==> src/rtl/rx_char_assembler.sv <==
// -----------------------------------------------------------------------------
// rx_char_assembler
//
// Assembles one asynchronous serial character from a synchronised receive
// line. A separate bit sample counter supplies a one-cycle strobe in the
// middle of every bit period; this block advances only on those strobes.
// Framing is LSB first: start (0), 8 data bits, optional even parity, stop (1).
//
// Optional feature macro: PARITY_CHECK_EN
//   undefined : 10-bit frame, parityErr tied to 0
//   defined   : 11-bit frame with even parity, parityErr reports a mismatch
//
// Ports
//   clk          in   system clock, all state changes on the rising edge
//   rst          in   synchronous active-low reset
//   rxBit        in   synchronised serial receive line, idle high
//   shiftStrobe  in   one-cycle mid-bit sample pulse
//   dataAck      in   consumer acknowledge, only meaningful while dataValid=1
//   dataOut      out  last accepted character, held until replaced
//   dataValid    out  dataOut holds an unacknowledged character
//   frameErr     out  stop bit of the character on dataOut sampled 0
//   parityErr    out  parity mismatch on the character on dataOut
//   overrun      out  sticky: a complete character was dropped while
//                     dataValid was still set (cleared by an acknowledge)
//   busy         out  high whenever a frame is being received
// -----------------------------------------------------------------------------
module rx_char_assembler (
    input  logic       clk,
    input  logic       rst,
    input  logic       rxBit,
    input  logic       shiftStrobe,
    input  logic       dataAck,
    output logic [7:0] dataOut,
    output logic       dataValid,
    output logic       frameErr,
    output logic       parityErr,
    output logic       overrun,
    output logic       busy
);

`ifdef PARITY_CHECK_EN
    typedef enum logic [1:0] {IDLE, DATA, PARITY, STOP} state_t;
`else
    typedef enum logic [1:0] {IDLE, DATA, STOP} state_t;
`endif

    state_t     state;
    state_t     state_next;
    logic [2:0] bit_cnt;
    logic [7:0] shift_reg;
    logic       complete;     // stop-bit strobe: character finishes this edge
    logic       accept;       // output holding register is free (or freed now)

`ifdef PARITY_CHECK_EN
    logic       parity_bit;
    logic       parity_err_q;
`endif

    // ------------------------------------------------------------------------
    // Next-state logic
    // ------------------------------------------------------------------------
    // NOTE: every signal written here gets a default first so that no path
    // leaves it unassigned; otherwise a latch would be inferred.
    always_comb begin
        state_next = state;
        complete   = 1'b0;
        if (shiftStrobe) begin
            case (state)
                IDLE: begin
                    // A high line at the start strobe is a false start.
                    if (!rxBit) state_next = DATA;
                end
                DATA: begin
                    if (bit_cnt == 3'd7) begin
`ifdef PARITY_CHECK_EN
                        state_next = PARITY;
`else
                        state_next = STOP;
`endif
                    end
                end
`ifdef PARITY_CHECK_EN
                PARITY: state_next = STOP;
`endif
                STOP: begin
                    state_next = IDLE;
                    complete   = 1'b1;
                end
                default: state_next = IDLE;
            endcase
        end
    end

    // An acknowledge arriving on the completion cycle frees the holding
    // register in time for the new character.
    assign accept = !dataValid || dataAck;

    // ------------------------------------------------------------------------
    // State, datapath and output registers
    // ------------------------------------------------------------------------
    // NOTE: reset is synchronous, so it lives inside the clocked branch and
    // the sensitivity list holds only the clock edge. All sequential state
    // uses non-blocking assignments so every register samples pre-edge values.
    always_ff @(posedge clk) begin
        if (!rst) begin
            state     <= IDLE;
            bit_cnt   <= 3'd0;
            shift_reg <= 8'h00;
            dataOut   <= 8'h00;
            dataValid <= 1'b0;
            frameErr  <= 1'b0;
            overrun   <= 1'b0;
        end else begin
            state <= state_next;

            if (shiftStrobe) begin
                if (state == IDLE && !rxBit) begin
                    bit_cnt <= 3'd0;
                end
                if (state == DATA) begin
                    // LSB first: the newest bit enters at the top and the
                    // first bit ends up in bit 0 after eight strobes.
                    shift_reg <= {rxBit, shift_reg[7:1]};
                    bit_cnt   <= bit_cnt + 3'd1;   // wraps to 0 after bit 7
                end
            end

            if (complete) begin
                if (accept) begin
                    dataOut   <= shift_reg;
                    dataValid <= 1'b1;
                    frameErr  <= ~rxBit;
                end else begin
                    overrun   <= 1'b1;
                end
            end else if (dataValid && dataAck) begin
                dataValid <= 1'b0;
                overrun   <= 1'b0;
            end
        end
    end

`ifdef PARITY_CHECK_EN
    always_ff @(posedge clk) begin
        if (!rst) begin
            parity_bit   <= 1'b0;
            parity_err_q <= 1'b0;
        end else begin
            if (shiftStrobe && state == PARITY) begin
                parity_bit <= rxBit;
            end
            // Even parity: data bits plus parity bit must XOR to zero.
            if (complete && accept) begin
                parity_err_q <= ^{shift_reg, parity_bit};
            end
        end
    end

    assign parityErr = parity_err_q;
`else
    assign parityErr = 1'b0;
`endif

    assign busy = (state != IDLE);

endmodule

==> config.mk <==
export PLATFORM = ihp-sg13g2
export DESIGN_NAME = rx_char_assembler
export DESIGN_NICKNAME = d
export VERILOG_FILES = /design/src/rtl/rx_char_assembler.sv
export SDC_FILE = /design/constraint.sdc
export NUM_CORES = 1
export LEC_CHECK = 0
export BUFFER_PORTS_ARGS = -buffer_cell sg13g2_buf_2
export CAP_MARGIN = 20
export CORE_AREA = 20 20 83 86
export DETAILED_ROUTE_END_ITERATION = 7
export DIE_AREA = 0 0 103 106
export PLACE_DENSITY = 0.82
export SYNTH_ARGS = -nofsm -noshare
export SYNTH_HDL_FRONTEND = slang
export SYNTH_SLANG_ARGS = --single-unit
export TNS_END_PERCENT = 1
==> constraint.sdc <==
create_clock -name clk -period 1.9 [get_ports clk]
set_input_delay 0.095 -clock clk [delete_from_list [all_inputs] [get_ports clk]]
set_output_delay 0.095 -clock clk [all_outputs]
set_load 0.01 [all_outputs]
==> out/metrics.cfg, run 1 <==
[run_status]
status = complete, no violations

[synth]
yosysSeqAreaShare_pct = 57.8
synth.avg_cell_area_um2 = 18.3
synth_area_leaders = dfrbpq_1 58%, mux2_1 7.1%, a21oi_1 5.8%
synthCells = 111
ys_ff_latch = 24
yosysTopAreaCell = dfrbpq_1
synth_cell_types = 22
yosys_warnings = 1
synth_area_mm2 = 0.00203
yosys.area.top_type_share_pct = 57.8

[timing]
hold_slack_ns = 0.0798
slew_headroom_pct = 91.5
tightest_slew_ns = 0.213
period_needed_ns = 1.04
tns_ns = 0
maxSlewViolCount = 0
drv_fanout = 0
fin_skew_ns = 0.00369
fmax_mhz = 961
hold_viol = 0
period_share_pct = 54.8
setup_viol = 0
rsz0062_at_grt = no

[routing]
via_count = 795
drtAntennaViolNets = 0
drc_errors = 0
drtIter0Drc = 51
wire_per_inst_um = 19.8
dr.pass1.iters = 4
drt-total-wl_um = 3070
vias_per_cell = 5.13

[place]
dp_hpwl_um = 2410
placed_cell_area_mm2 = 0.00233
buffer_ports.inserted = 16
dp.cells = 150
place.gp.congestion = 0.482

[clock_network]
numCtsBuffers = 5
h-tree-depth = 2
clock_sinks = 24
cts_tree = done
postCtsSetupBuffers = 0
postCtsHoldBufs = 0
cts_resized = 0
cts.root.buffer_cell = buf_2
clock_latency_ns = 0.20
cts_max_path_buffers = 2
clk_pin_slew_worst_paths_ns = 0.07

[cells_and_area]
syn2layout_area_growth_pct = 16.7
seqCellArea_mm2 = 0.00118
multiInputGateArea_um2 = 767
n_antenna_cell = 0
fillers = 195
drive_gt1_share_pct = 14.2
fin_area_mm2 = 0.00237
nets = 162
instances_no_fill = 155

[global_routing]
use_metal2_pct = 12.0
use_metal3_pct = 5.99
grt_pass1_vias = 831
grt_pass1_wl_um = 4990
grt_max_degree = 9
grt-busiest-layer = Metal2
antenna_found_initial = 0
use_metal4_pct = 0
track_usage_pct = 4.28
grt-ovfl-total = 0

[die]
rows = 16
core_area_mm2 = 0.00377
io_pins = 18
initial_core_util_pct = 53.9
die_h_um = 106
die_w_um = 103
nWellTaps = 0
die_area_mm2 = 0.0109

[worst_setup_path]
startpoint_type = flip-flop
critPathSlowestCell = dfrbpq_1
criticalPathCategory = reg -> reg
cp.required_ns = 1.99
cpPeakStageDelay_ns = 0.24
end_kind = flip-flop
worst-path-max-fanout = 8
path_cells = nand3b_1 -> nor2b_2 -> buf_1 -> nand2b_1 -> a21oi_1
worstPathArrival_ns = 1.13

[job]
drv_cap = 0

[pwr]
total_power_uw = 875
p_leak_nw = 96.9
power_density_mw_per_mm2 = 369
ir_drop_mv = 2.68

[hold_path]
worstHoldPathType = in -> reg

==> area by class of cell <==
class	instances	area share, %
flip-flops and latches	24	49.5
multi-input cells	76	32.3
repair buffers	21	7.65
tie cells	25	7.65
clock buffers	5	1.91
inverters	4	0.917
==> path summary, 6_finish.rpt <==
kind | from | to | slack (ns) | depth (start not counted)
hold / removal | rst | state[1]$_SDFFE_PN0P_ | 0.08 | 2
setup reg to reg | state[0]$_SDFFE_PN0P_ | dataOut[4]$_SDFFE_PN0P_ | 0.86 | 5
hold reg to reg | shift_reg[0]$_SDFFE_PN0P_ | dataOut[0]$_SDFFE_PN0P_ | 0.31 | 2
setup / recovery | state[0]$_SDFFE_PN0P_ | dataOut[4]$_SDFFE_PN0P_ | 0.86 | 5
==> critical path: cells and delay by family (launching register included) <==
family          cells  cell delay [ns]
buf+inv             1             0.18
flops               1             0.24
compound gates      1             0.06
simple gates        3             0.45
==> where the power goes <==
part	total [mW]	switching, mW	internal (mW)
Combinational	0.0389	0.0220	0.0169
Clock	0.149	0.0965	0.0527
Sequential	0.686	0.00359	0.683
==> synth_stat cells <==
cell type,number
buf_8,1
a22oi_1,1
buf_1,3
mux2_1,8
tiehi,1
nand2b_1,12
a21oi_1,13
inv_1,4
nor2b_2,1
and2_1,10
dfrbpq_1,24
or2_1,1
o21ai_1,5
nand3b_1,6
nand2_1,10
a221oi_1,1
tielo,1
nor3_1,1
nor2_1,5
buf_2,1
nand3_1,1
nor2b_1,1
==> routing by layer <==
layer	vias to the layer above	wire [um]
Metal1	451	-
Metal3	14	1140
Metal5	-	1
Metal4	2	43
Metal2	328	1890
==> placed cells by master (no fill, tap or decap) <==
cell type and count:
or2_1 1, nor2b_2 1, a22oi_1 1, nand3b_1 6
buf_1 5, and2_1 10, inv_1 4, dfrbpq_1 24
nand3_1 1, buf_2 21, tielo 1, nor2_1 5
nor3_1 1, nand2_1 10, mux2_1 8, o21ai_1 5
nand2b_1 12, nor2b_1 1, a221oi_1 1, a21oi_1 13
tiehi 24
==> kinds of logic after synthesis <==
kind of cell	share of synthesized area [%]
compound gates	9.28
buf+inv	3.75
flops	57.8
mux	7.14
other cells	0.714
simple gates	21.3
==> through the flow <==
step | util, % | setup slack [ns]
floorplan | - | 1.05
detailed placement | 61.7 | 0.885
global placement | 61.7 | 0.917
CTS | 62.9 | 0.863
global route | 62.9 | 0.748
finish | 62.9 | 0.860
Power figures use the tool's default switching activity.
==> inputs of run 2 (changes only) <==
--- a/config.mk
+++ b/config.mk
@@ -5,12 +5,13 @@
 export SDC_FILE = /design/constraint.sdc
 export NUM_CORES = 1
 export LEC_CHECK = 0
+export ABC_AREA = 1
 export BUFFER_PORTS_ARGS = -buffer_cell sg13g2_buf_2
 export CAP_MARGIN = 20
 export CORE_AREA = 20 20 83 86
 export DETAILED_ROUTE_END_ITERATION = 7
 export DIE_AREA = 0 0 103 106
-export PLACE_DENSITY = 0.82
+export PLACE_DENSITY = 0.81
 export SYNTH_ARGS = -nofsm -noshare
 export SYNTH_HDL_FRONTEND = slang
 export SYNTH_SLANG_ARGS = --single-unit
==> constraint.sdc (replaced) <==
create_clock -name clk -period 1.05 [get_ports clk]
set_input_delay 0.0525 -clock clk [delete_from_list [all_inputs] [get_ports clk]]
set_output_delay 0.0525 -clock clk [all_outputs]
set_load 0.01 [all_outputs]
==> out/metrics.cfg, run 2 <==
[worst_setup_path]
r2r-start = state[0]$_SDFFE_PN0P_
cp.required_ns = 1.13
r2r-end = shift_reg[0]$_SDFFE_PN0P_
r2r_cells = 5
worst-path-max-fanout = 8
criticalPathCategory = reg -> reg
crit_start = state[0]$_SDFFE_PN0P_
startpoint_type = flip-flop
end_kind = flip-flop
worstPathArrival_ns = 1.01
r2r_setup_slack_ns = 0.12

[run_status]
status = complete, no violations

[place]
placed_cell_area_mm2 = 0.00233
buffer_ports.inserted = 16
place.gp.congestion = 0.475
dp_slack_ns = 0.0796
dp_hpwl_um = 2560

[global_routing]
track_usage_pct = 4.71
grt-ovfl-total = 0
grt_pass1_wl_um = 5490
grt_pass1_vias = 925
antenna_found_initial = 0
grt_max_degree = 9

[routing]
wire_per_inst_um = 18.4
vias_per_cell = 5.02
dr.pass1.iters = 4
drtAntennaViolNets = 0
drt-total-wl_um = 3130
drc_errors = 0
drtIter0Drc = 29
via_count = 854

[hold_path]
worst_hold_startpoint = rxBit
holdPathStages = 3
min_to = shift_reg[7]$_SDFFE_PN0P_
worstHoldPathType = in -> reg

[timing]
rsz0062_at_grt = no
slew_headroom_pct = 91.3
fin_skew_ns = 0.00479
tns_ns = 0
period_needed_ns = 0.929
period_share_pct = 88.5
drv_fanout = 0
hold_viol = 0
setup_viol = 0
maxSlewViolCount = 0
fin_ws_ns = 0.121
fmax_mhz = 1080
tightest_slew_ns = 0.219

[synth]
yosysSeqAreaShare_pct = 58.6
ys_top_cells_by_count = 24 x dfrbpq_1, 24 x nor2_1, 12 x a21oi_1
synth_cell_types = 18
yosys_warnings = 1
ys_ff_latch = 24
synth_area_mm2 = 0.00200
synth_area_leaders = dfrbpq_1 59%, nor2_1 8.7%, a21oi_1 5.4%
synthCells = 122
yosys.area.top_type_share_pct = 58.6
synthFlopType = dfrbpq_1
synth.avg_cell_area_um2 = 16.4
yosysTopAreaCell = dfrbpq_1

[cells_and_area]
drive_gt1_share_pct = 17.1
nets = 177
fin_area_mm2 = 0.00238
n_antenna_cell = 0
mostFrequentLayoutCells = 24 x nor2_1, 24 x dfrbpq_1, 24 x tiehi, 22 x buf_2, 12 x a21oi_1
final_core_util_pct = 63.1
syn2layout_area_growth_pct = 18.8

[pwr]
total_power_mw = 1.66
ir_drop_mv = 4.64
p_leak_nw = 98.6
power_density_mw_per_mm2 = 697

[die]
die_w_um = 103
core_area_mm2 = 0.00377
die_area_mm2 = 0.0109
nWellTaps = 0
initial_core_util_pct = 53.1
rows = 16
die_h_um = 106
io_pins = 18

[clock_network]
numCtsBuffers = 5
cts.root.buffer_cell = buf_2
cts_tree = done
clock_sinks = 24
clock_latency_ns = 0.20
postCtsHoldBufs = 0
cts_max_path_buffers = 2
clk_pin_slew_worst_paths_ns = 0.06
h-tree-depth = 2

[job]
drv_cap = 0

## run 2: cell types whose count changed in the layout (fill, tap and decap cells not counted), moves of 2 or more
cell,change
inv_4,+2
nand2b_1,-10
a21oi_2,+2
o21ai_1,+6
nor3_1,+8
nor2_1,+19
buf_1,+2
nand3_1,+5
mux2_1,-8
inv_1,+7
and2_1,-10
nand3b_1,-6
## run 2: worst max path at each step
stage | endpoint | slack, ns | cells past startpoint
after floorplan | bit_cnt[0]$_SDFFE_PN0P_ | 0.22 | 5
after global placement | frameErr$_SDFFE_PN0P_ | 0.14 | 7
after detailed placement | dataOut[1]$_SDFFE_PN0P_ | 0.08 | 6
after CTS | dataOut[1]$_SDFFE_PN0P_ | 0.04 | 6
after global routing | bit_cnt[1]$_SDFFE_PN0P_ | 0.006 | 6
final | shift_reg[0]$_SDFFE_PN0P_ | 0.12 | 5
## run 2: per-stage QoR
step	cells	hold slack (ns)
floorplan	145	0.140
global placement	165	0.253
detailed placement	165	0.252
CTS	170	0.0251
global route	170	0.0212
finish	170	0.0362
## run 2: kinds of logic after synthesis
kind of cell | after synthesis | share of synthesized area [%]
simple gates | 53 | 21.4
compound gates | 25 | 11.9
flops | 24 | 58.6
buf+inv | 18 | 7.42
other cells | 2 | 0.724
## run 2: critical path, stage by stage, from the launching register on
cell	delay [ns]
dfrbpq_1	0.22
inv_4	0.05
nor3_2	0.20
buf_2	0.18
o21ai_1	0.08
a21oi_1	0.08
## run 2: power breakdown
group	total [mW]	switching (mW)	internal [mW]
clock network	0.269	0.174	0.0951
logic	0.104	0.0672	0.0364
registers	1.29	0.0158	1.27
total	1.66	0.257	1.40
## run 2: what timing repair did
action,4_1_cts,5_1_grt
endpoints found under the setup margin,0,8
gates resized for setup,0,1
setup buffers,0,0
## run 2: final cells by class
| cell class | instances | area [um^2] |
|---|---|---|
| multi-input cells | 78 | 670 |
| repair buffers | 25 | 229 |
| fillers | 190 | 1390 |
| flip-flops and latches | 24 | 1180 |
| clock buffers | 5 | 45.4 |
| tie cells | 25 | 181 |
| inverters | 13 | 81.6 |
## run 2: routing by layer
metal	up-vias	part of all wire (%)	routed length, um	GRT usage (%)
Metal2	359	57	1800	13.4
Metal1	483	-	-	-
Metal4	0	2.3	73	0
Metal3	12	40	1260	6.52
Metal5	-	0	0	0
==> inputs of run 3 (changes only) <==
--- a/config.mk
+++ b/config.mk
@@ -5,13 +5,12 @@
 export SDC_FILE = /design/constraint.sdc
 export NUM_CORES = 1
 export LEC_CHECK = 0
-export ABC_AREA = 1
 export BUFFER_PORTS_ARGS = -buffer_cell sg13g2_buf_2
 export CAP_MARGIN = 20
 export CORE_AREA = 20 20 83 86
 export DETAILED_ROUTE_END_ITERATION = 7
 export DIE_AREA = 0 0 103 106
-export PLACE_DENSITY = 0.81
+export PLACE_DENSITY = 0.82
 export SYNTH_ARGS = -nofsm -noshare
 export SYNTH_HDL_FRONTEND = slang
 export SYNTH_SLANG_ARGS = --single-unit
==> out/metrics.cfg, run 3 (synthesized netlist as in run 1, its figures left out) <==
[worst_setup_path]
cp.required_ns = 1.13
r2r-start = state[0]$_SDFFE_PN0P_
crit_start = state[0]$_SDFFE_PN0P_
worstPathArrival_ns = 1.06
criticalPathCategory = reg -> reg
worst-path-max-fanout = 7
startpoint_type = flip-flop
end_kind = flip-flop

[run_status]
status = complete, no violations

[routing]
drtAntennaViolNets = 0
via_count = 812
drc_errors = 0
drt-total-wl_um = 3190
wire_per_inst_um = 20.3
vias_per_cell = 5.17
drtIter0Drc = 42
dr.pass1.iters = 4

[clock_network]
clock_sinks = 24
postCtsHoldBufs = 0
cts_tree = done
clk_pin_slew_worst_paths_ns = 0.07
cts.root.buffer_cell = buf_2
postCtsSetupBuffers = 0
cts_max_path_buffers = 2
h-tree-depth = 2
cts_resized = 0
numCtsBuffers = 5
clock_latency_ns = 0.20

[timing]
setup_viol = 0
period_share_pct = 94.2
hold_slack_ns = 0.0555
tightest_slew_ns = 0.192
maxSlewViolCount = 0
slew_headroom_pct = 92.3
fin_ws_ns = 0.0605
fmax_mhz = 1010
rsz0062_at_grt = no
drv_fanout = 0
tns_ns = 0
period_needed_ns = 0.990
fin_skew_ns = 0.00305
hold_viol = 0

[cells_and_area]
drive_gt1_share_pct = 14.6
fillers = 208
nets = 164
multiInputGateArea_um2 = 767
final_core_util_pct = 63.3
seqCellArea_mm2 = 0.00118
n_antenna_cell = 0
syn2layout_area_growth_pct = 17.5
mostFrequentLayoutCells = 24 x dfrbpq_1, 24 x tiehi, 22 x buf_2, 13 x a21oi_1, 12 x nand2b_1

[hold_path]
worstHoldPathType = in -> reg
worst_hold_startpoint = rst

[pwr]
switching_share_pct = 14.1
p_leak_nw = 93.6
ir_drop_mv = 6.90
clkPwrFrac_pct = 17.1
internal_power_mw = 1.36
power_density_mw_per_mm2 = 664
pwr-share-comb_pct = 4.6
seq_power_share_pct = 78.3
p_sw_uw = 224

[global_routing]
grt_pass1_wl_um = 5170
grt-busiest-layer = Metal2
grt_max_degree = 9
use_metal3_pct = 5.53
track_usage_pct = 4.55
use_metal4_pct = 0.184
antenna_found_initial = 0
grt_pass1_vias = 832
use_metal2_pct = 13.8
grt-ovfl-total = 0

[job]
drv_cap = 0

[place]
place.gp.congestion = 0.483
dp_hpwl_um = 2530
dp_slack_ns = 0.0832
buffer_ports.inserted = 16

[die]
rows = 16
die_h_um = 106
core_area_mm2 = 0.00377
io_pins = 18
die_area_mm2 = 0.0109
initial_core_util_pct = 53.9
die_w_um = 103
nWellTaps = 0

run 3: changes by cell type in the layout (fill, tap and decap cells not counted), sizes merged, moves of 2 or more:
cell / previous run / this run
nor2: 24 / 5
and2: 0 / 10
nand2b: 2 / 12
inv: 13 / 4
nor3: 10 / 1
mux2: 0 / 8
nand3b: 0 / 6
o21ai: 11 / 5
nand3: 6 / 1
buf: 30 / 28
run 3: critical path, stage by stage (launching register included):
cell and delay [ns]:
dfrbpq_1 0.24, nand3b_1 0.19, nor2b_2 0.14, buf_1 0.15
nand3b_1 0.11, o21ai_1 0.05
run 3: path summary, 6_finish.rpt:
check / to / slack [ns] / depth (start not counted)
max: frameErr$_SDFFE_PN0P_ / 0.06 / 5
min: shift_reg[7]$_SDFFE_PN0P_ / 0.06 / 2
max reg2reg: frameErr$_SDFFE_PN0P_ / 0.06 / 5
min reg2reg: dataOut[0]$_SDFFE_PN0P_ / 0.31 / 2
run 3: per-layer routing:
layer / up-vias / part of all wire [%] / wire [um]
Metal1: 455 / - / -
Metal2: 333 / 58 / 1870
Metal3: 24 / 35 / 1120
Metal4: 0 / 6.6 / 210
Metal5: - / 0 / 0
run 3: per-stage QoR:
stage / area, um^2 / instances / power, mW
3_5_place_dp: 2340 / 151 / 1.34
5_1_grt: 2390 / 157 / 1.63
3_3_place_gp: 2340 / 151 / 1.33
2_1_floorplan: 2200 / 134 / 1.32
4_1_cts: 2380 / 156 / 1.60
6_report: 2390 / 157 / 1.59
run 3: power by group through the flow:
stage               clock, mW  combinational (mW)  sequential (mW)
floorplan                   0              0.0519             1.26
global placement            0              0.0686             1.26
detailed placement          0              0.0722             1.27
CTS                     0.283              0.0722             1.24
global route            0.311              0.0831             1.24
finish                  0.271              0.0730             1.24
run 3: area by class of cell:
cell class	count	share of cell area (%)
Timing Repair Buffer	23	8.28
Sequential cell	24	49.2
Inverter	4	0.911
Multi-Input combinational cell	76	32.1
Tie cell	25	7.59
Clock buffer	5	1.90
